## config.mk

```make
export PLATFORM = asap7
export DESIGN_NAME = inst_seq_ctrl
export DESIGN_NICKNAME = d
export VERILOG_FILES = /design/src/rtl/hypercorex_inst_pkg.sv /design/src/rtl/inst_loop_cnt.sv /design/src/rtl/inst_seq_ctrl.sv
export SDC_FILE = /design/constraint.sdc
export NUM_CORES = 1
export LEC_CHECK = 0
export BUFFER_PORTS_ARGS = -buffer_cell BUFx2_ASAP7_75t_R
export CAP_MARGIN = 20
export CORE_MARGIN = 2
export CORE_UTILIZATION = 47
export CORNER = TC
export CTS_CLUSTER_SIZE = 28
export DETAILED_ROUTE_END_ITERATION = 16
export GPL_TIMING_DRIVEN = 0
export PLACE_DENSITY = 0.86
export SLEW_MARGIN = 25
export SYNTH_ARGS = -nofsm -noshare
export SYNTH_HDL_FRONTEND = slang
export SYNTH_SLANG_ARGS = --single-unit
export TNS_END_PERCENT = 100
```

## constraint.sdc

```tcl
# times in ps, capacitances in fF
create_clock -name clk_i -period 430 [get_ports clk_i]
set_input_delay 64.5 -clock clk_i [delete_from_list [all_inputs] [get_ports clk_i]]
set_output_delay 64.5 -clock clk_i [all_outputs]
set_load 1 [all_outputs]
```

## src/rtl/hypercorex_inst_pkg.sv

```systemverilog
// hypercorex_inst_pkg
// Shared definitions for the instruction sequencer: the sequencer state type
// and the default instruction-memory depth and loop-counter width.
// No ports (package).

package hypercorex_inst_pkg;

  localparam int unsigned DefInstMemDepth = 128;
  localparam int unsigned DefLoopCntWidth = 16;

  typedef enum logic [1:0] {
    StIdle = 2'd0,
    StRun  = 2'd1,
    StDone = 2'd2
  } seq_state_e;

endpackage

```

## src/rtl/inst_loop_cnt.sv

```systemverilog
// inst_loop_cnt
// Loop bookkeeping for the instruction sequencer: holds the captured loop
// bounds and count, checks that the loop range is usable, and tracks the
// current iteration. Raises o_jump when the current handshake should branch
// back to the loop start instead of advancing linearly.
// Optional feature macro: HYPERCOREX_INST_LOOP_EN. Without it no loop state
// exists, o_jump is 0 and o_loop_iter is 0.
// Ports:
//   clk_i, rst_i          clock, synchronous active-high reset
//   i_capture             start accepted: load cfg, clear iteration
//   i_clear               program left RUN: clear iteration
//   i_advance             handshake accepted this cycle
//   i_addr                current instruction address
//   i_prog_end            captured last program address
//   i_cfg_loop_start/end  loop body bounds (sampled on i_capture)
//   i_cfg_loop_count      loop body executions (sampled on i_capture)
//   o_jump                branch to o_loop_start on this handshake
//   o_loop_start          captured loop start address
//   o_loop_iter           current 0-based iteration

module inst_loop_cnt #(
  parameter int unsigned AddrWidth    = 7,
  parameter int unsigned LoopCntWidth = 16
) (
  input  logic                    clk_i,
  input  logic                    rst_i,
  input  logic                    i_capture,
  input  logic                    i_clear,
  input  logic                    i_advance,
  input  logic [AddrWidth-1:0]    i_addr,
  input  logic [AddrWidth-1:0]    i_prog_end,
  input  logic [AddrWidth-1:0]    i_cfg_loop_start,
  input  logic [AddrWidth-1:0]    i_cfg_loop_end,
  input  logic [LoopCntWidth-1:0] i_cfg_loop_count,
  output logic                    o_jump,
  output logic [AddrWidth-1:0]    o_loop_start,
  output logic [LoopCntWidth-1:0] o_loop_iter
);

`ifdef HYPERCOREX_INST_LOOP_EN
  logic [AddrWidth-1:0]    r_loop_start;
  logic [AddrWidth-1:0]    r_loop_end;
  logic [LoopCntWidth-1:0] r_loop_count;
  logic [LoopCntWidth-1:0] r_loop_iter;
  logic                    w_enable;
  logic                    w_jump;

  always_ff @(posedge clk_i) begin
    if (rst_i) begin
      r_loop_start <= '0;
      r_loop_end   <= '0;
      r_loop_count <= '0;
      r_loop_iter  <= '0;
    end else if (i_capture) begin
      r_loop_start <= i_cfg_loop_start;
      r_loop_end   <= i_cfg_loop_end;
      r_loop_count <= i_cfg_loop_count;
      r_loop_iter  <= '0;
    end else if (i_clear) begin
      r_loop_iter  <= '0;
    end else if (i_advance && w_jump) begin
      r_loop_iter  <= r_loop_iter + LoopCntWidth'(1);
    end
  end

  // Counts of 0/1 mean a single pass; a bad range means straight-line code.
  assign w_enable = (r_loop_start <= r_loop_end) && (r_loop_end <= i_prog_end) &&
                    (r_loop_count >= LoopCntWidth'(2));

  // count >= 2 whenever enabled, so count-1 cannot underflow here.
  assign w_jump = w_enable && (i_addr == r_loop_end) &&
                  (r_loop_iter < (r_loop_count - LoopCntWidth'(1)));

  assign o_jump       = w_jump;
  assign o_loop_start = r_loop_start;
  assign o_loop_iter  = r_loop_iter;
`else
  logic w_unused_loop_in;

  assign w_unused_loop_in = ^{clk_i, rst_i, i_capture, i_clear, i_advance, i_addr, i_prog_end,
                              i_cfg_loop_start, i_cfg_loop_end, i_cfg_loop_count};

  assign o_jump       = 1'b0;
  assign o_loop_start = '0;
  assign o_loop_iter  = '0;
`endif

endmodule

```

## src/rtl/inst_seq_ctrl.sv

```systemverilog
// inst_seq_ctrl
// Instruction sequencer: on start, walks instruction addresses 0..prog_end
// with a valid/ready handshake, optionally repeating one loop body, then
// pulses done for one cycle. stop aborts silently back to IDLE.
// Optional feature macro: HYPERCOREX_INST_LOOP_EN (loop support).
// Ports:
//   clk_i, rst_i                 clock, synchronous active-high reset
//   start_i, stop_i              one-cycle start request, abort request
//   cfg_prog_end_addr_i          last program address
//   cfg_loop_start/end_addr_i    loop body bounds
//   cfg_loop_count_i             loop body executions
//   inst_addr_o, inst_valid_o    instruction address and its valid
//   inst_ready_i                 datapath accepts the current address
//   loop_iter_o                  current 0-based loop iteration
//   busy_o, done_o               in RUN, one-cycle completion pulse

module inst_seq_ctrl
  import hypercorex_inst_pkg::*;
#(
  parameter int unsigned InstMemDepth = DefInstMemDepth,
  parameter int unsigned LoopCntWidth = DefLoopCntWidth,
  localparam int unsigned AddrWidth   = $clog2(InstMemDepth)
) (
  input  logic                    clk_i,
  input  logic                    rst_i,
  input  logic                    start_i,
  input  logic                    stop_i,
  input  logic [AddrWidth-1:0]    cfg_prog_end_addr_i,
  input  logic [AddrWidth-1:0]    cfg_loop_start_addr_i,
  input  logic [AddrWidth-1:0]    cfg_loop_end_addr_i,
  input  logic [LoopCntWidth-1:0] cfg_loop_count_i,
  output logic [AddrWidth-1:0]    inst_addr_o,
  output logic                    inst_valid_o,
  input  logic                    inst_ready_i,
  output logic [LoopCntWidth-1:0] loop_iter_o,
  output logic                    busy_o,
  output logic                    done_o
);

  seq_state_e           r_state;
  seq_state_e           w_state_next;
  logic [AddrWidth-1:0] r_addr;
  logic [AddrWidth-1:0] r_prog_end;
  logic [AddrWidth-1:0] w_loop_start;
  logic                 w_start;
  logic                 w_stop;
  logic                 w_advance;
  logic                 w_clear;
  logic                 w_jump;
  logic                 w_at_end;

  assign w_start   = (r_state == StIdle) & start_i;
  assign w_stop    = (r_state == StRun) & stop_i;
  // stop wins over a same-cycle handshake.
  assign w_advance = (r_state == StRun) & inst_ready_i & ~stop_i;
  assign w_clear   = w_stop | (r_state == StDone);
  assign w_at_end  = (r_addr == r_prog_end);

  inst_loop_cnt #(
    .AddrWidth    (AddrWidth),
    .LoopCntWidth (LoopCntWidth)
  ) u_loop_cnt (
    .clk_i            (clk_i),
    .rst_i            (rst_i),
    .i_capture        (w_start),
    .i_clear          (w_clear),
    .i_advance        (w_advance),
    .i_addr           (r_addr),
    .i_prog_end       (r_prog_end),
    .i_cfg_loop_start (cfg_loop_start_addr_i),
    .i_cfg_loop_end   (cfg_loop_end_addr_i),
    .i_cfg_loop_count (cfg_loop_count_i),
    .o_jump           (w_jump),
    .o_loop_start     (w_loop_start),
    .o_loop_iter      (loop_iter_o)
  );

  always_ff @(posedge clk_i) begin
    if (rst_i) begin
      r_state <= StIdle;
    end else begin
      r_state <= w_state_next;
    end
  end

  always_comb begin
    w_state_next = r_state;
    unique case (r_state)
      StIdle: if (start_i) w_state_next = StRun;
      StRun: begin
        if (stop_i) begin
          w_state_next = StIdle;
        end else if (w_advance && !w_jump && w_at_end) begin
          w_state_next = StDone;
        end
      end
      StDone:  w_state_next = StIdle;
      default: w_state_next = StIdle;
    endcase
  end

  always_ff @(posedge clk_i) begin
    if (rst_i) begin
      r_addr     <= '0;
      r_prog_end <= '0;
    end else begin
      if (w_start) begin
        r_prog_end <= cfg_prog_end_addr_i;
      end
      if (w_start || w_clear) begin
        r_addr <= '0;
      end else if (w_advance) begin
        if (w_jump) begin
          r_addr <= w_loop_start;
        end else if (!w_at_end) begin
          r_addr <= r_addr + AddrWidth'(1);
        end
      end
    end
  end

  always_comb begin
    inst_valid_o = (r_state == StRun);
    busy_o       = (r_state == StRun);
    done_o       = (r_state == StDone);
    inst_addr_o  = r_addr;
  end

endmodule

```

; Word level (Yosys, flattened, before mapping)
; Cells that the tools add are included.
; W data, S select, Z words.
[op_classes]
reduce_logical = 6
div = 0
n_bitwise = 7
muxes = 4
shift = 0
n_mul = 0
addsub = 1
eq_ne = 5
order_cmp = 0
[op_table]
columns = op, n
row1 = $add A7 B1 Y7 const B, 1
row2 = $eq A7 B7 Y1, 1
row3 = $mux W2, 3
row4 = $and A1 B1 Y1, 4
row5 = $pmux W2 S2, 1
row6 = $reduce_and A2 Y1, 2
row7 = $ne A3 B2 Y1 const B, 1
row8 = $eq A2 B1 Y1 const B, 1
row9 = $eq A2 B2 Y1 const B, 1
row10 = $logic_not A2 Y1, 1
row11 = $ne A2 B2 Y1 const B, 1
row12 = $not A1 Y1, 2
row13 = $reduce_or A2 Y1, 1
row14 = $logic_and A1 B1 Y1, 1
row15 = $logic_or A1 B1 Y1, 1
row16 = $or A1 B1 Y1, 1
[totals]
regBits = 16
latch_bits = 0
mem_count = 0
out_inout_bits = 26
ramBits = 0
mem_bits_ro = 0

; Longest topological paths before layout
; Gate-level depths: netlist of run 1.
[logic_depth]
ltp_word = 7
depth_mapped = 7

; By module
; A second synthesis of run 1 with hierarchy kept.
[unflattened]
hier_cells = 143
area_unflattened_um2 = 17.102
[modules_own_cells]
columns = mod, area_each_um2, instances, cells_per_inst, seq_area_each_um2
row1 = inst_seq_ctrl, 15.309, 1, 118, 4.666
row2 = inst_loop_cnt, 1.793, 1, 25, 0.000

; Worst setup path after synthesis of run 1
; No wires, ideal clock.
[synth_path]
path_kind = flip-flop to flip-flop
from = register r_state[1]
to = register r_addr[6] (netlist: inst_addr_o[6])
setup_ps = 5.7
period_less_slack_ps = 237.2
path_stages_with_launch = 6
arrival_time_ps = 231.5
slack_ps = 192.8
required_ps = 424.3
n_path_buf = 0
path_cell_list = DFFHQNx1 -> INVx3 -> OR4x1 -> OR4x1 -> OA211x2 -> AO21x2
[synth_between]
elab_chain_len = 5
elab_cells_between_ends = 11
classes_between = eq/ne (2) / bitwise (5) / reduce/logical (4)
[synth_rtl]
columns = element, line
row1 = "start, declared", inst_seq_ctrl.sv:40  ; seq_state_e r_state;
row2 = "start signal, assigned", inst_seq_ctrl.sv:80  ; r_state <= StIdle;
row3 = "start signal, assigned", inst_seq_ctrl.sv:82  ; r_state <= w_state_next;
row4 = $eq A2 B1 Y1, "inst_seq_ctrl.sv:53, inst_seq_ctrl.sv:55"
row5 = $and A1 B1 Y1, inst_seq_ctrl.sv:53  ; assign w_stop = (r_state == StRun) & stop_i;
row6 = $or A1 B1 Y1, inst_seq_ctrl.sv:56  ; assign w_clear = w_stop | (r_state == StDone);
row7 = $logic_or A1 B1 Y1, inst_seq_ctrl.sv:110  ; if (w_start || w_clear) begin
row8 = $reduce_or A2 Y1 (no line), --
row9 = "end signal, assigned", inst_seq_ctrl.sv:114  ; r_addr <= w_loop_start;
row10 = "end signal, assigned", inst_seq_ctrl.sv:116  ; r_addr <= r_addr + AddrWidth'(1);
row11 = "end, declared", inst_seq_ctrl.sv:42  ; logic [AddrWidth-1:0] r_addr;
; Parallel ways exist; a longest one is shown, timed or not.
; A chain may end at the register's enable or synchronous reset.

; Worst setup path after layout of run 1
[layout_path]
from = register r_state[0]
to = register r_addr[6] (netlist: inst_addr_o[6])
; Same word-level chain as after synthesis.

==> metrics.txt, run 1 <==
# TYPE chip_impl_metric gauge
chip_impl_info{name="r2r_start",value="r_state[0]"} 1
chip_impl_metric{name="clock-sinks",unit=""} 16
chip_impl_info{name="critPathLaunch",value="r_state[0]"} 1
chip_impl_metric{name="post_cts_resize_count",unit=""} 0
chip_impl_metric{name="post-route-util",unit=""} 0.628
chip_impl_info{name="biggest_area_consumer_among_synthesized_cells",value="DFFHQNx1_ASAP7_75t_R"} 1
chip_impl_metric{name="port_buffers",unit=""} 21
chip_impl_metric{name="clock_skew",unit="ps"} 2.91
chip_impl_info{name="timing.hold.worst.start",value="rst_i"} 1
chip_impl_info{name="critical_path.startpoint_type",value="flip-flop"} 1
chip_impl_metric{name="clkSlewWorstSetupHoldPaths",unit="ps"} 27
chip_impl_metric{name="power-per-cell-area",unit="nW/um^2"} 5370
chip_impl_metric{name="number_of_global_route_vias_before_repair",unit=""} 916
chip_impl_metric{name="detail_route.wirelength",unit="um"} 254
chip_impl_metric{name="worst_slew_margin_rel",unit=""} 0.809
chip_impl_metric{name="cts_post_setup_buffers_inserted",unit=""} 0
chip_impl_metric{name="post_synth_instance_area",unit="sq um"} 13.5
chip_impl_metric{name="ys_warn_count",unit=""} 1
chip_impl_info{name="min_path_type",value="in -> reg"} 1
chip_impl_metric{name="worst_max_slew_pin_slew",unit="ps"} 61.1
chip_impl_metric{name="antenna_cells",unit=""} 0
chip_impl_metric{name="peakVddDrop",unit="mV"} 2.19
chip_impl_metric{name="grt_pass1_wl",unit="um"} 422
chip_impl_metric{name="cp.arrival",unit="ps"} 294
chip_impl_info{name="layout_commonest_cell",value="BUFx2_ASAP7_75t_R"} 1
chip_impl_metric{name="area_growth",unit="%"} 26.0
chip_impl_metric{name="detailroute.via_count",unit=""} 982
chip_impl_metric{name="avgViaCountPerCell",unit=""} 5.22
chip_impl_metric{name="design.portCount",unit=""} 68
chip_impl_info{name="run_status",value="complete, no violations"} 1
chip_impl_metric{name="clock_latency_of_the_later_clocked_register_in_the_worst_skew_pair",unit="ps"} 43
chip_impl_metric{name="grt_start_max_net_pins",unit=""} 11
chip_impl_metric{name="max_cap_viol_count",unit=""} 0
chip_impl_metric{name="fin_crit_sh",unit=""} 0.588
chip_impl_metric{name="ff2ff_setup_slack",unit="ps"} 177
chip_impl_metric{name="cells_after_synth",unit=""} 111
chip_impl_info{name="most-common-layout-cells",value="BUFx2_ASAP7_75t_R (43), TIELOx1_ASAP7_75t_R (16), DFFHQNx1_ASAP7_75t_R (16)"} 1
chip_impl_metric{name="floorplan.die.height",unit="um"} 9.37
chip_impl_metric{name="grt_overflow",unit=""} 0
chip_impl_metric{name="drive_gt1_frac",unit=""} 0.480
chip_impl_metric{name="final_nets",unit=""} 194
chip_impl_metric{name="drt_iter0_drc",unit=""} 29
chip_impl_metric{name="hold_violations",unit=""} 0
chip_impl_info{name="rsz_0062_raised_after_global_routing",value="no"} 1
chip_impl_metric{name="synth.distinct_cells",unit=""} 24
chip_impl_metric{name="gr-usage-all-layers",unit=""} 0.0369
chip_impl_metric{name="synth.yosys.seq_area_share",unit=""} 0.345
chip_impl_metric{name="post_drt_wl_per_cell",unit="um"} 1.35
chip_impl_metric{name="ctsLongestPathBuffers",unit=""} 2
chip_impl_info{name="endpoint_kind",value="flip-flop"} 1
chip_impl_metric{name="route.antenna.remaining_nets",unit=""} 0
chip_impl_info{name="synth.top_cells.by_area",value="DFFHQNx1_ASAP7_75t_R (34%), OA211x2_ASAP7_75t_R (11%), BUFx2_ASAP7_75t_R (10%)"} 1
chip_impl_metric{name="htree_levels",unit=""} 1
chip_impl_metric{name="final_report_setup_violation_count",unit=""} 0
chip_impl_metric{name="cts-hold-fix-buffers",unit=""} 0
chip_impl_metric{name="timing.critical_path.fanout_max",unit=""} 7
chip_impl_metric{name="required_time_worst_endpoint",unit="ps"} 471
chip_impl_metric{name="maxClockFrequency",unit="MHz"} 3950
chip_impl_info{name="cts_root_buffer",value="BUFx2_ASAP7_75t_R"} 1
chip_impl_metric{name="core_region_area",unit="sq um"} 27.1
chip_impl_metric{name="async_flop_share",unit=""} 0
chip_impl_metric{name="detailed_place_hpwl",unit="um"} 225
chip_impl_metric{name="die-width",unit="um"} 9.37
chip_impl_metric{name="cts_buffer_count",unit=""} 3
chip_impl_metric{name="synth.top_cell.area_share",unit=""} 0.345
chip_impl_info{name="tritoncts",value="done"} 1
chip_impl_metric{name="min_period",unit="ps"} 253
chip_impl_metric{name="report.final.slew_viol_count",unit=""} 0
chip_impl_metric{name="die-area",unit="sq um"} 87.7
chip_impl_metric{name="placement_rows",unit=""} 19
chip_impl_metric{name="route.detailed.drc",unit=""} 0
chip_impl_metric{name="postSynthRegisterBits",unit=""} 16
chip_impl_info{name="setup.worst_path.class",value="reg -> reg"} 1
chip_impl_metric{name="gp_congestion",unit=""} 0.487
chip_impl_metric{name="initial_core_util",unit=""} 0.498
chip_impl_metric{name="leakagePower",unit="uW"} 0.0157
chip_impl_metric{name="total_power",unit="uW"} 91.5
chip_impl_info{name="synth_top_flop_cell",value="DFFHQNx1_ASAP7_75t_R"} 1
chip_impl_metric{name="setup-tns-final",unit="ps"} 0
chip_impl_metric{name="syn_avg_cell_area",unit="sq um"} 0.122
chip_impl_metric{name="first_pass_iters",unit=""} 3
==> report_power, final <==
part           internal [uW]  switching, uW  leakage (uW)
registers               46.3           2.05       0.00356
clock network           7.27           13.1      0.000205
logic                   12.4           10.2        0.0119
total                   66.0           25.4        0.0157
==> worst paths after layout <==
path | to | cells past startpoint
max reg2reg | inst_addr_o[6] | 4
min | r_state[0] | 2
min reg2reg | inst_addr_o[0] | 3
max | inst_addr_o[6] | 4
==> worst max-delay path, stage by stage, from the launching register on <==
cell	delay, ps
DFFHQNx1_ASAP7_75t_R	76
OR4x1_ASAP7_75t_R	62
OR4x1_ASAP7_75t_R	51
OA211x2_ASAP7_75t_R	36
AO21x2_ASAP7_75t_R	26
==> logic make-up (layout without fill, tap and decap cells) <==
group,after synthesis,in the layout,synth area share
AND/OR/NAND/NOR,29,29,0.200
other,1,16,0.00323
XOR/XNOR,7,7,0.0841
buffers and inverters,33,57,0.163
flip-flops,16,16,0.345
AO/OA/AOI/OAI,25,25,0.205
==> state kept, by name, indices dropped and copies added (netlist names) <==
register	flops
inst_addr_o	7
r_prog_end	7
r_state	2
==> layout make-up <==
type                            count  area, sq um
Buffer                             21         1.65
Timing Repair Buffer               21         1.53
Clock buffer                        3        0.219
Sequential cell                    16         4.67
Tie cell                           16        0.700
Inverter                           12        0.554
Fill cell                         165         10.1
Tap cell                           38         1.11
Multi-Input combinational cell     61         6.62
==> synth_stat cells (all sizes together) (3+ instances only) <==
cell type and instances:
OAI21 6, AO21 5, NOR2 3, OR4 5
NAND2 9, INV 12, BUF 21, XNOR2 7
AND2 3, AND3 3, DFFHQN 16, OA211 13
==> through the flow <==
step / hold WS [ps] / instances / setup slack [ps] / cell area, sq um
floorplan: 61.1 / 126 / 193 / 14.2
global placement: 83.6 / 185 / 167 / 16.8
detailed placement: 83.7 / 185 / 166 / 16.8
CTS: 32.9 / 188 / 177 / 17.0
global route: 32.2 / 188 / 172 / 17.0
finish: 33.1 / 188 / 177 / 17.0
==> per-layer routing <==
| metal | wire length, um | track usage |
|---|---|---|
| M6 | 0 | 0 |
| M2 | 95 | 0.0732 |
| M4 | 22 | 0.0176 |
| M5 | 17 | 0.0215 |
| M3 | 119 | 0.0689 |
| M7 | 0 | 0 |
Note: power is estimated with default switching activity, not from simulation.
==> run 2: changes to the inputs <==
--- a/config.mk
+++ b/config.mk
@@ -5,6 +5,7 @@
 export SDC_FILE = /design/constraint.sdc
 export NUM_CORES = 1
 export LEC_CHECK = 0
+export ABC_AREA = 1
 export BUFFER_PORTS_ARGS = -buffer_cell BUFx2_ASAP7_75t_R
 export CAP_MARGIN = 20
 export CORE_MARGIN = 2
@@ -13,7 +14,7 @@
 export CTS_CLUSTER_SIZE = 28
 export DETAILED_ROUTE_END_ITERATION = 16
 export GPL_TIMING_DRIVEN = 0
-export PLACE_DENSITY = 0.86
+export PLACE_DENSITY = 0.82
 export SLEW_MARGIN = 25
 export SYNTH_ARGS = -nofsm -noshare
 export SYNTH_HDL_FRONTEND = slang
==> constraint.sdc (replaced) <==
# times in ps, capacitances in fF
create_clock -name clk_i -period 250 [get_ports clk_i]
set_input_delay 37.5 -clock clk_i [delete_from_list [all_inputs] [get_ports clk_i]]
set_output_delay 37.5 -clock clk_i [all_outputs]
set_load 1 [all_outputs]
==> metrics.txt, run 2 <==
# TYPE chip_impl_metric gauge
chip_impl_info{name="run_status",value="complete, no violations"} 1
chip_impl_metric{name="required_time_worst_endpoint",unit="ps"} 284
chip_impl_metric{name="synth.distinct_cells",unit=""} 24
chip_impl_metric{name="synth.yosys.seq_area_share",unit=""} 0.280
chip_impl_metric{name="leakagePower",unit="uW"} 0.0179
chip_impl_metric{name="final_nets",unit=""} 217
chip_impl_metric{name="grt_start_max_net_pins",unit=""} 11
chip_impl_info{name="synthTopCellsByCount",value="NAND2x1_ASAP7_75t_R (27), BUFx2_ASAP7_75t_R (19), DFFHQNx1_ASAP7_75t_R (16), XOR2x2_ASAP7_75t_R (12), INVx1_ASAP7_75t_R (11)"} 1
chip_impl_metric{name="final.fill_count",unit=""} 193
chip_impl_metric{name="cells_after_synth",unit=""} 133
chip_impl_metric{name="post_cts_resize_count",unit=""} 0
chip_impl_metric{name="final_design_area_no_fill",unit="sq um"} 20.5
chip_impl_info{name="critical_path.startpoint_type",value="flip-flop"} 1
chip_impl_metric{name="async_flop_share",unit=""} 0
chip_impl_metric{name="first_pass_iters",unit=""} 2
chip_impl_metric{name="gp_congestion",unit=""} 0.485
chip_impl_info{name="biggest_area_consumer_among_synthesized_cells",value="DFFHQNx1_ASAP7_75t_R"} 1
chip_impl_metric{name="timing.critical_path.fanout_max",unit=""} 7
chip_impl_info{name="synth.top_cells.by_area",value="DFFHQNx1_ASAP7_75t_R (28%), NAND2x1_ASAP7_75t_R (14%), XOR2x2_ASAP7_75t_R (12%)"} 1
chip_impl_metric{name="gr-usage-all-layers",unit=""} 0.0389
chip_impl_metric{name="syn_avg_cell_area",unit="sq um"} 0.125
chip_impl_metric{name="internal-power",unit="uW"} 121
chip_impl_metric{name="placement_rows",unit=""} 21
chip_impl_metric{name="postSynthRegisterBits",unit=""} 16
chip_impl_metric{name="htree_levels",unit=""} 1
chip_impl_info{name="timing.hold.worst.start",value="rst_i"} 1
chip_impl_metric{name="clkSlewWorstSetupHoldPaths",unit="ps"} 30
chip_impl_metric{name="power_frac_clock",unit=""} 0.261
chip_impl_metric{name="floorplan.die.height",unit="um"} 9.95
chip_impl_metric{name="peakVddDrop",unit="mV"} 4.82
chip_impl_metric{name="clock-sinks",unit=""} 16
chip_impl_metric{name="cts_post_setup_buffers_inserted",unit=""} 0
chip_impl_metric{name="avgViaCountPerCell",unit=""} 4.89
chip_impl_metric{name="p_sw",unit="uW"} 50.0
chip_impl_metric{name="seqPwrFrac",unit=""} 0.488
chip_impl_metric{name="detailed_place_hpwl",unit="um"} 264
chip_impl_metric{name="hold_violations",unit=""} 0
chip_impl_metric{name="detail_route.wirelength",unit="um"} 299
chip_impl_metric{name="report.final.slew_viol_count",unit=""} 0
chip_impl_info{name="layout_commonest_cell",value="BUFx2_ASAP7_75t_R"} 1
chip_impl_metric{name="die-width",unit="um"} 9.95
chip_impl_info{name="most-common-layout-cells",value="BUFx2_ASAP7_75t_R (44), NAND2x1_ASAP7_75t_R (27), TIELOx1_ASAP7_75t_R (16), DFFHQNx1_ASAP7_75t_R (16), XOR2x2_ASAP7_75t_R (12)"} 1
chip_impl_metric{name="post_drt_wl_per_cell",unit="um"} 1.38
chip_impl_metric{name="power_frac_comb",unit=""} 0.252
chip_impl_info{name="setup.worst_path.class",value="reg -> reg"} 1
chip_impl_info{name="synth_most_common_cell",value="NAND2x1_ASAP7_75t_R"} 1
chip_impl_metric{name="power_switching_share",unit=""} 0.292
chip_impl_metric{name="grt_overflow",unit=""} 0
chip_impl_metric{name="cts_buffer_count",unit=""} 3
chip_impl_metric{name="numPlacedInstances",unit=""} 211
chip_impl_metric{name="timing.final.ws_setup",unit="ps"} 14.7
chip_impl_metric{name="design.portCount",unit=""} 68
chip_impl_metric{name="synth.top_cell.area_share",unit=""} 0.280
chip_impl_metric{name="core_region_area",unit="sq um"} 33.4
chip_impl_metric{name="final_report_setup_violation_count",unit=""} 0
chip_impl_metric{name="port_buffers",unit=""} 21
chip_impl_metric{name="worst_slew_margin_rel",unit=""} 0.751
chip_impl_metric{name="antenna_cells",unit=""} 0
chip_impl_info{name="r2r_start",value="inst_addr_o[1]"} 1
chip_impl_metric{name="detailroute.via_count",unit=""} 1056
chip_impl_metric{name="setup-tns-final",unit="ps"} 0
chip_impl_metric{name="route.detailed.drc",unit=""} 0
chip_impl_info{name="min_path_type",value="in -> reg"} 1
chip_impl_metric{name="dp_slack",unit="ps"} 13.3
chip_impl_info{name="rsz_0062_raised_after_global_routing",value="no"} 1
chip_impl_metric{name="post_layout_nonfiller_instances",unit=""} 216
chip_impl_metric{name="ys_warn_count",unit=""} 1
chip_impl_metric{name="placement.cell_area",unit="sq um"} 20.0
chip_impl_metric{name="cts-hold-fix-buffers",unit=""} 1
chip_impl_info{name="endpoint_kind",value="flip-flop"} 1
chip_impl_metric{name="drive_gt1_frac",unit=""} 0.425
chip_impl_info{name="synth_top_flop_cell",value="DFFHQNx1_ASAP7_75t_R"} 1
chip_impl_metric{name="grt_pass1_wl",unit="um"} 502
chip_impl_metric{name="ctsLongestPathBuffers",unit=""} 2
chip_impl_metric{name="power-per-cell-area",unit="nW/um^2"} 8370
chip_impl_metric{name="die-area",unit="sq um"} 99.0
chip_impl_metric{name="initial_core_util",unit=""} 0.498
chip_impl_metric{name="number_of_global_route_vias_before_repair",unit=""} 1076
chip_impl_metric{name="cp.arrival",unit="ps"} 269
chip_impl_info{name="tritoncts",value="done"} 1
chip_impl_metric{name="post_synth_instance_area",unit="sq um"} 16.6
chip_impl_metric{name="route.antenna.remaining_nets",unit=""} 0
chip_impl_metric{name="max_cap_viol_count",unit=""} 0
chip_impl_metric{name="min_period",unit="ps"} 235
chip_impl_metric{name="worst_max_slew_pin_slew",unit="ps"} 79.6
chip_impl_metric{name="area_growth",unit="%"} 23.0
chip_impl_info{name="cts_root_buffer",value="BUFx2_ASAP7_75t_R"} 1
chip_impl_metric{name="clock_skew",unit="ps"} 3.14
chip_impl_metric{name="drt_iter0_drc",unit=""} 11
chip_impl_info{name="critPathLaunch",value="inst_addr_o[1]"} 1
chip_impl_metric{name="fin_crit_sh",unit=""} 0.941
chip_impl_metric{name="maxClockFrequency",unit="MHz"} 4250
chip_impl_metric{name="clock_latency_of_the_later_clocked_register_in_the_worst_skew_pair",unit="ps"} 44
[run 2: changes by cell type after synthesis, sizes merged, moves of 3 or more]
cell   previous run  this run
OAI21             6         2
AOI21             0         9
NAND2             9        28
AO21              5         1
NOR2              3         6
OA211            13         7
OR4               5         0
XOR2              0        13
[run 2: logic make-up (layout without fill, tap and decap cells)]
logic type / after synthesis / count (layout) / synth area share
AOI/OAI and AO/OA: 19 / 19 / 0.131
xor gates and xnor gates: 20 / 20 / 0.197
and+or+nand+nor: 43 / 43 / 0.252
buffers and inverters: 34 / 60 / 0.137
other: 1 / 16 / 0.00263
DFF: 16 / 16 / 0.280
[run 2: critical path, cell delays in order, from the launching register on]
cell	delay, ps
DFFHQNx1_ASAP7_75t_R	78
XNOR2x1_ASAP7_75t_R	35
NAND2x2_ASAP7_75t_R	18
NOR2x2_ASAP7_75t_R	15
AOI21x1_ASAP7_75t_R	42
NAND2x1_ASAP7_75t_R	19
AOI21x1_ASAP7_75t_R	15
[run 2: metal layers]
| layer | up-vias | track usage | routed length (um) |
|---|---|---|---|
| M4 | 22 | 0.0217 | 27 |
| M5 | 0 | 0.0125 | 14 |
| M6 | 0 | 0 | 0 |
| M3 | 59 | 0.0785 | 144 |
| M7 | - | 0 | 0 |
| M1 | 457 | - | - |
| M2 | 518 | 0.0770 | 113 |
[run 2: final timing paths]
kind,cells after the start,to,slack (ps)
setup / recovery,6,inst_addr_o[0],15
hold / removal,3,r_state[0],16
setup reg to reg,6,inst_addr_o[0],15
hold reg to reg,3,inst_addr_o[0],85
[run 2: area by class of cell]
cell class,instances,area (sq um),share of cell area
tie,16,0.700,0.0342
inverter,13,0.598,0.0292
sequential,16,4.67,0.228
timing repair buffer,22,1.60,0.0784
clock buffer,4,0.335,0.0164
multi-input combinational,82,9.65,0.472
tap,42,1.22,0.0599
buffer,21,1.68,0.0820
[run 2: through the flow]
| step | util | hold WS, ps | power (uW) |
|---|---|---|---|
| floorplan | - | 32.2 | 123 |
| global placement | 0.601 | 53.0 | 129 |
| detailed placement | 0.601 | 53.2 | 130 |
| CTS | 0.613 | 14.9 | 172 |
| global route | 0.613 | 11.9 | 178 |
| finish | 0.613 | 16.0 | 171 |
[run 2: power groups by stage]
stage / Clock (uW) / Combinational, uW / Sequential [uW]
after floorplan: 0 / 36.2 / 86.4
after global placement: 0 / 42.2 / 86.7
after detailed placement: 0 / 42.7 / 86.9
after CTS: 45.7 / 43.1 / 83.6
after global routing: 48.7 / 45.6 / 83.8
final: 44.6 / 43.1 / 83.5
==> run 3: changes to the inputs <==
--- a/config.mk
+++ b/config.mk
@@ -15,6 +15,7 @@
 export DETAILED_ROUTE_END_ITERATION = 16
 export GPL_TIMING_DRIVEN = 0
 export PLACE_DENSITY = 0.82
+export RECOVER_POWER = 100
 export SLEW_MARGIN = 25
 export SYNTH_ARGS = -nofsm -noshare
 export SYNTH_HDL_FRONTEND = slang
==> metrics.txt, run 3 (synthesized netlist as in run 2, its figures left out) <==
# TYPE chip_impl_metric gauge
chip_impl_metric{name="die-area",unit="sq um"} 99.0
chip_impl_metric{name="leakagePower",unit="uW"} 0.0172
chip_impl_metric{name="timing.critical_path.fanout_max",unit=""} 7
chip_impl_metric{name="detail_route.wirelength",unit="um"} 299
chip_impl_metric{name="hold_violations",unit=""} 0
chip_impl_metric{name="worst_slew_margin_rel",unit=""} 0.751
chip_impl_info{name="rsz_0062_raised_after_global_routing",value="no"} 1
chip_impl_info{name="setup.worst_path.class",value="reg -> reg"} 1
chip_impl_metric{name="clock_latency_of_the_later_clocked_register_in_the_worst_skew_pair",unit="ps"} 44
chip_impl_metric{name="route.antenna.remaining_nets",unit=""} 0
chip_impl_metric{name="avgViaCountPerCell",unit=""} 4.90
chip_impl_metric{name="drive_gt1_frac",unit=""} 0.414
chip_impl_metric{name="m2Wirelength",unit="um"} 114
chip_impl_metric{name="placement.cell_area",unit="sq um"} 20.0
chip_impl_info{name="most-common-layout-cells",value="BUFx2_ASAP7_75t_R (46), NAND2x1_ASAP7_75t_R (27), TIELOx1_ASAP7_75t_R (16), DFFHQNx1_ASAP7_75t_R (16), INVx1_ASAP7_75t_R (13)"} 1
chip_impl_metric{name="final_report_setup_violation_count",unit=""} 0
chip_impl_metric{name="core_region_area",unit="sq um"} 33.4
chip_impl_metric{name="grt_overflow",unit=""} 0
chip_impl_metric{name="number_of_global_route_vias_before_repair",unit=""} 1076
chip_impl_metric{name="gp_congestion",unit=""} 0.485
chip_impl_metric{name="post_cts_resize_count",unit=""} 0
chip_impl_metric{name="cts_buffer_count",unit=""} 3
chip_impl_metric{name="grt_start_max_net_pins",unit=""} 11
chip_impl_metric{name="clock_skew",unit="ps"} 3.26
chip_impl_metric{name="port_buffers",unit=""} 21
chip_impl_metric{name="final_design_area_no_fill",unit="sq um"} 20.3
chip_impl_metric{name="gr-usage-all-layers",unit=""} 0.0389
chip_impl_metric{name="antenna_cells",unit=""} 0
chip_impl_metric{name="die-width",unit="um"} 9.95
chip_impl_metric{name="final_nets",unit=""} 217
chip_impl_metric{name="fin_crit_sh",unit=""} 0.941
chip_impl_metric{name="detailroute.via_count",unit=""} 1059
chip_impl_info{name="tritoncts",value="done"} 1
chip_impl_info{name="run_status",value="complete, no violations"} 1
chip_impl_metric{name="post_drt_wl_per_cell",unit="um"} 1.38
chip_impl_metric{name="placement_rows",unit=""} 21
chip_impl_metric{name="max_cap_viol_count",unit=""} 0
chip_impl_metric{name="clkSlewWorstSetupHoldPaths",unit="ps"} 30
chip_impl_metric{name="power-per-cell-area",unit="nW/um^2"} 8440
chip_impl_metric{name="drt_iter0_drc",unit=""} 11
chip_impl_metric{name="area_growth",unit="%"} 21.9
chip_impl_metric{name="route.detailed.drc",unit=""} 0
chip_impl_metric{name="initial_core_util",unit=""} 0.498
chip_impl_metric{name="clock-sinks",unit=""} 16
chip_impl_metric{name="maxClockFrequency",unit="MHz"} 4250
chip_impl_metric{name="setup-tns-final",unit="ps"} 0
chip_impl_metric{name="report.final.slew_viol_count",unit=""} 0
chip_impl_metric{name="worst_max_slew_pin_slew",unit="ps"} 79.7
chip_impl_metric{name="grt_pass1_wl",unit="um"} 502
chip_impl_info{name="min_path_type",value="in -> reg"} 1
chip_impl_info{name="critical_path.startpoint_type",value="flip-flop"} 1
chip_impl_metric{name="min_period",unit="ps"} 235
chip_impl_metric{name="route.m3.wl",unit="um"} 143
chip_impl_metric{name="first_pass_iters",unit=""} 2
chip_impl_metric{name="design.portCount",unit=""} 68
chip_impl_metric{name="total_power",unit="uW"} 171
chip_impl_metric{name="dr_wl_m4",unit="um"} 26
chip_impl_metric{name="required_time_worst_endpoint",unit="ps"} 284
chip_impl_metric{name="cp.arrival",unit="ps"} 269
chip_impl_info{name="endpoint_kind",value="flip-flop"} 1
chip_impl_metric{name="floorplan.die.height",unit="um"} 9.95
chip_impl_info{name="layout_commonest_cell",value="BUFx2_ASAP7_75t_R"} 1
chip_impl_metric{name="htree_levels",unit=""} 1
chip_impl_info{name="cts_root_buffer",value="BUFx2_ASAP7_75t_R"} 1
chip_impl_metric{name="detailed_place_hpwl",unit="um"} 264
chip_impl_metric{name="peakVddDrop",unit="mV"} 4.82
chip_impl_metric{name="ctsLongestPathBuffers",unit=""} 2
[run 3: changes by cell type in the layout (fill, tap and decap cells not counted)]
cell and change:
BUFx6f_ASAP7_75t_R -2, INVx2_ASAP7_75t_R -2, BUFx2_ASAP7_75t_R +2, INVx1_ASAP7_75t_R +2
[run 3: critical path, cell delays in order, from the launching register on]
cell and delay (ps):
DFFHQNx1_ASAP7_75t_R 78, XNOR2x1_ASAP7_75t_R 35, NAND2x2_ASAP7_75t_R 18, NOR2x2_ASAP7_75t_R 15
AOI21x1_ASAP7_75t_R 42, NAND2x1_ASAP7_75t_R 19, AOI21x1_ASAP7_75t_R 15
[run 3: final cells by class]
| type | count | area [sq um] |
|---|---|---|
| sequential | 16 | 4.67 |
| multi-input combinational | 82 | 9.65 |
| timing repair buffer | 22 | 1.60 |
| inverter | 13 | 0.569 |
| buffer | 21 | 1.53 |
| tie | 16 | 0.700 |
| clock buffer | 4 | 0.335 |
| fill | 194 | 13.1 |
| tap | 42 | 1.22 |
[run 3: worst paths after layout]
check / from / endpoint / slack [ps] / cells past startpoint
worst min register to register: r_state[1] / r_state[0] / 87 / 3
worst max register to register: inst_addr_o[1] / inst_addr_o[0] / 15 / 6
worst max-delay path: inst_addr_o[1] / inst_addr_o[0] / 15 / 6
worst min-delay path: rst_i / r_state[0] / 16 / 3
[run 3: metrics by stage]
| step | util | worst slack, ps | hold slack (ps) | std cells |
|---|---|---|---|---|
| after floorplan | - | 27.7 | 32.2 | 148 |
| after global placement | 0.601 | 14.5 | 53.0 | 211 |
| after detailed placement | 0.601 | 13.3 | 53.2 | 211 |
| after CTS | 0.613 | 13.0 | 14.9 | 216 |
| after global routing | 0.608 | 3.49 | 11.9 | 216 |
| final | 0.608 | 14.7 | 16.0 | 216 |
[run 3: routing by layer]
layer  global-route usage  vias up  share of wire
M7                      0        -              0
M6                      0        0              0
M5                 0.0125        0          0.047
M4                 0.0217       22          0.087
M3                 0.0785       55           0.48
M2                 0.0770      524           0.38
M1                      -      458              -
[run 3: power by group]
part           leakage [uW]  internal [uW]  switching (uW)
clock network      0.000341           19.7            25.1
logic                0.0133           22.1            20.9
registers           0.00356           79.3            4.09
total                0.0172            121            50.0
[run 3: timing repair]
| action | CTS | global route |
|---|---|---|
| setup buffers | 0 | 0 |
| hold buffers | 1 | 0 |
| hold endpoints to repair | 1 | 0 |
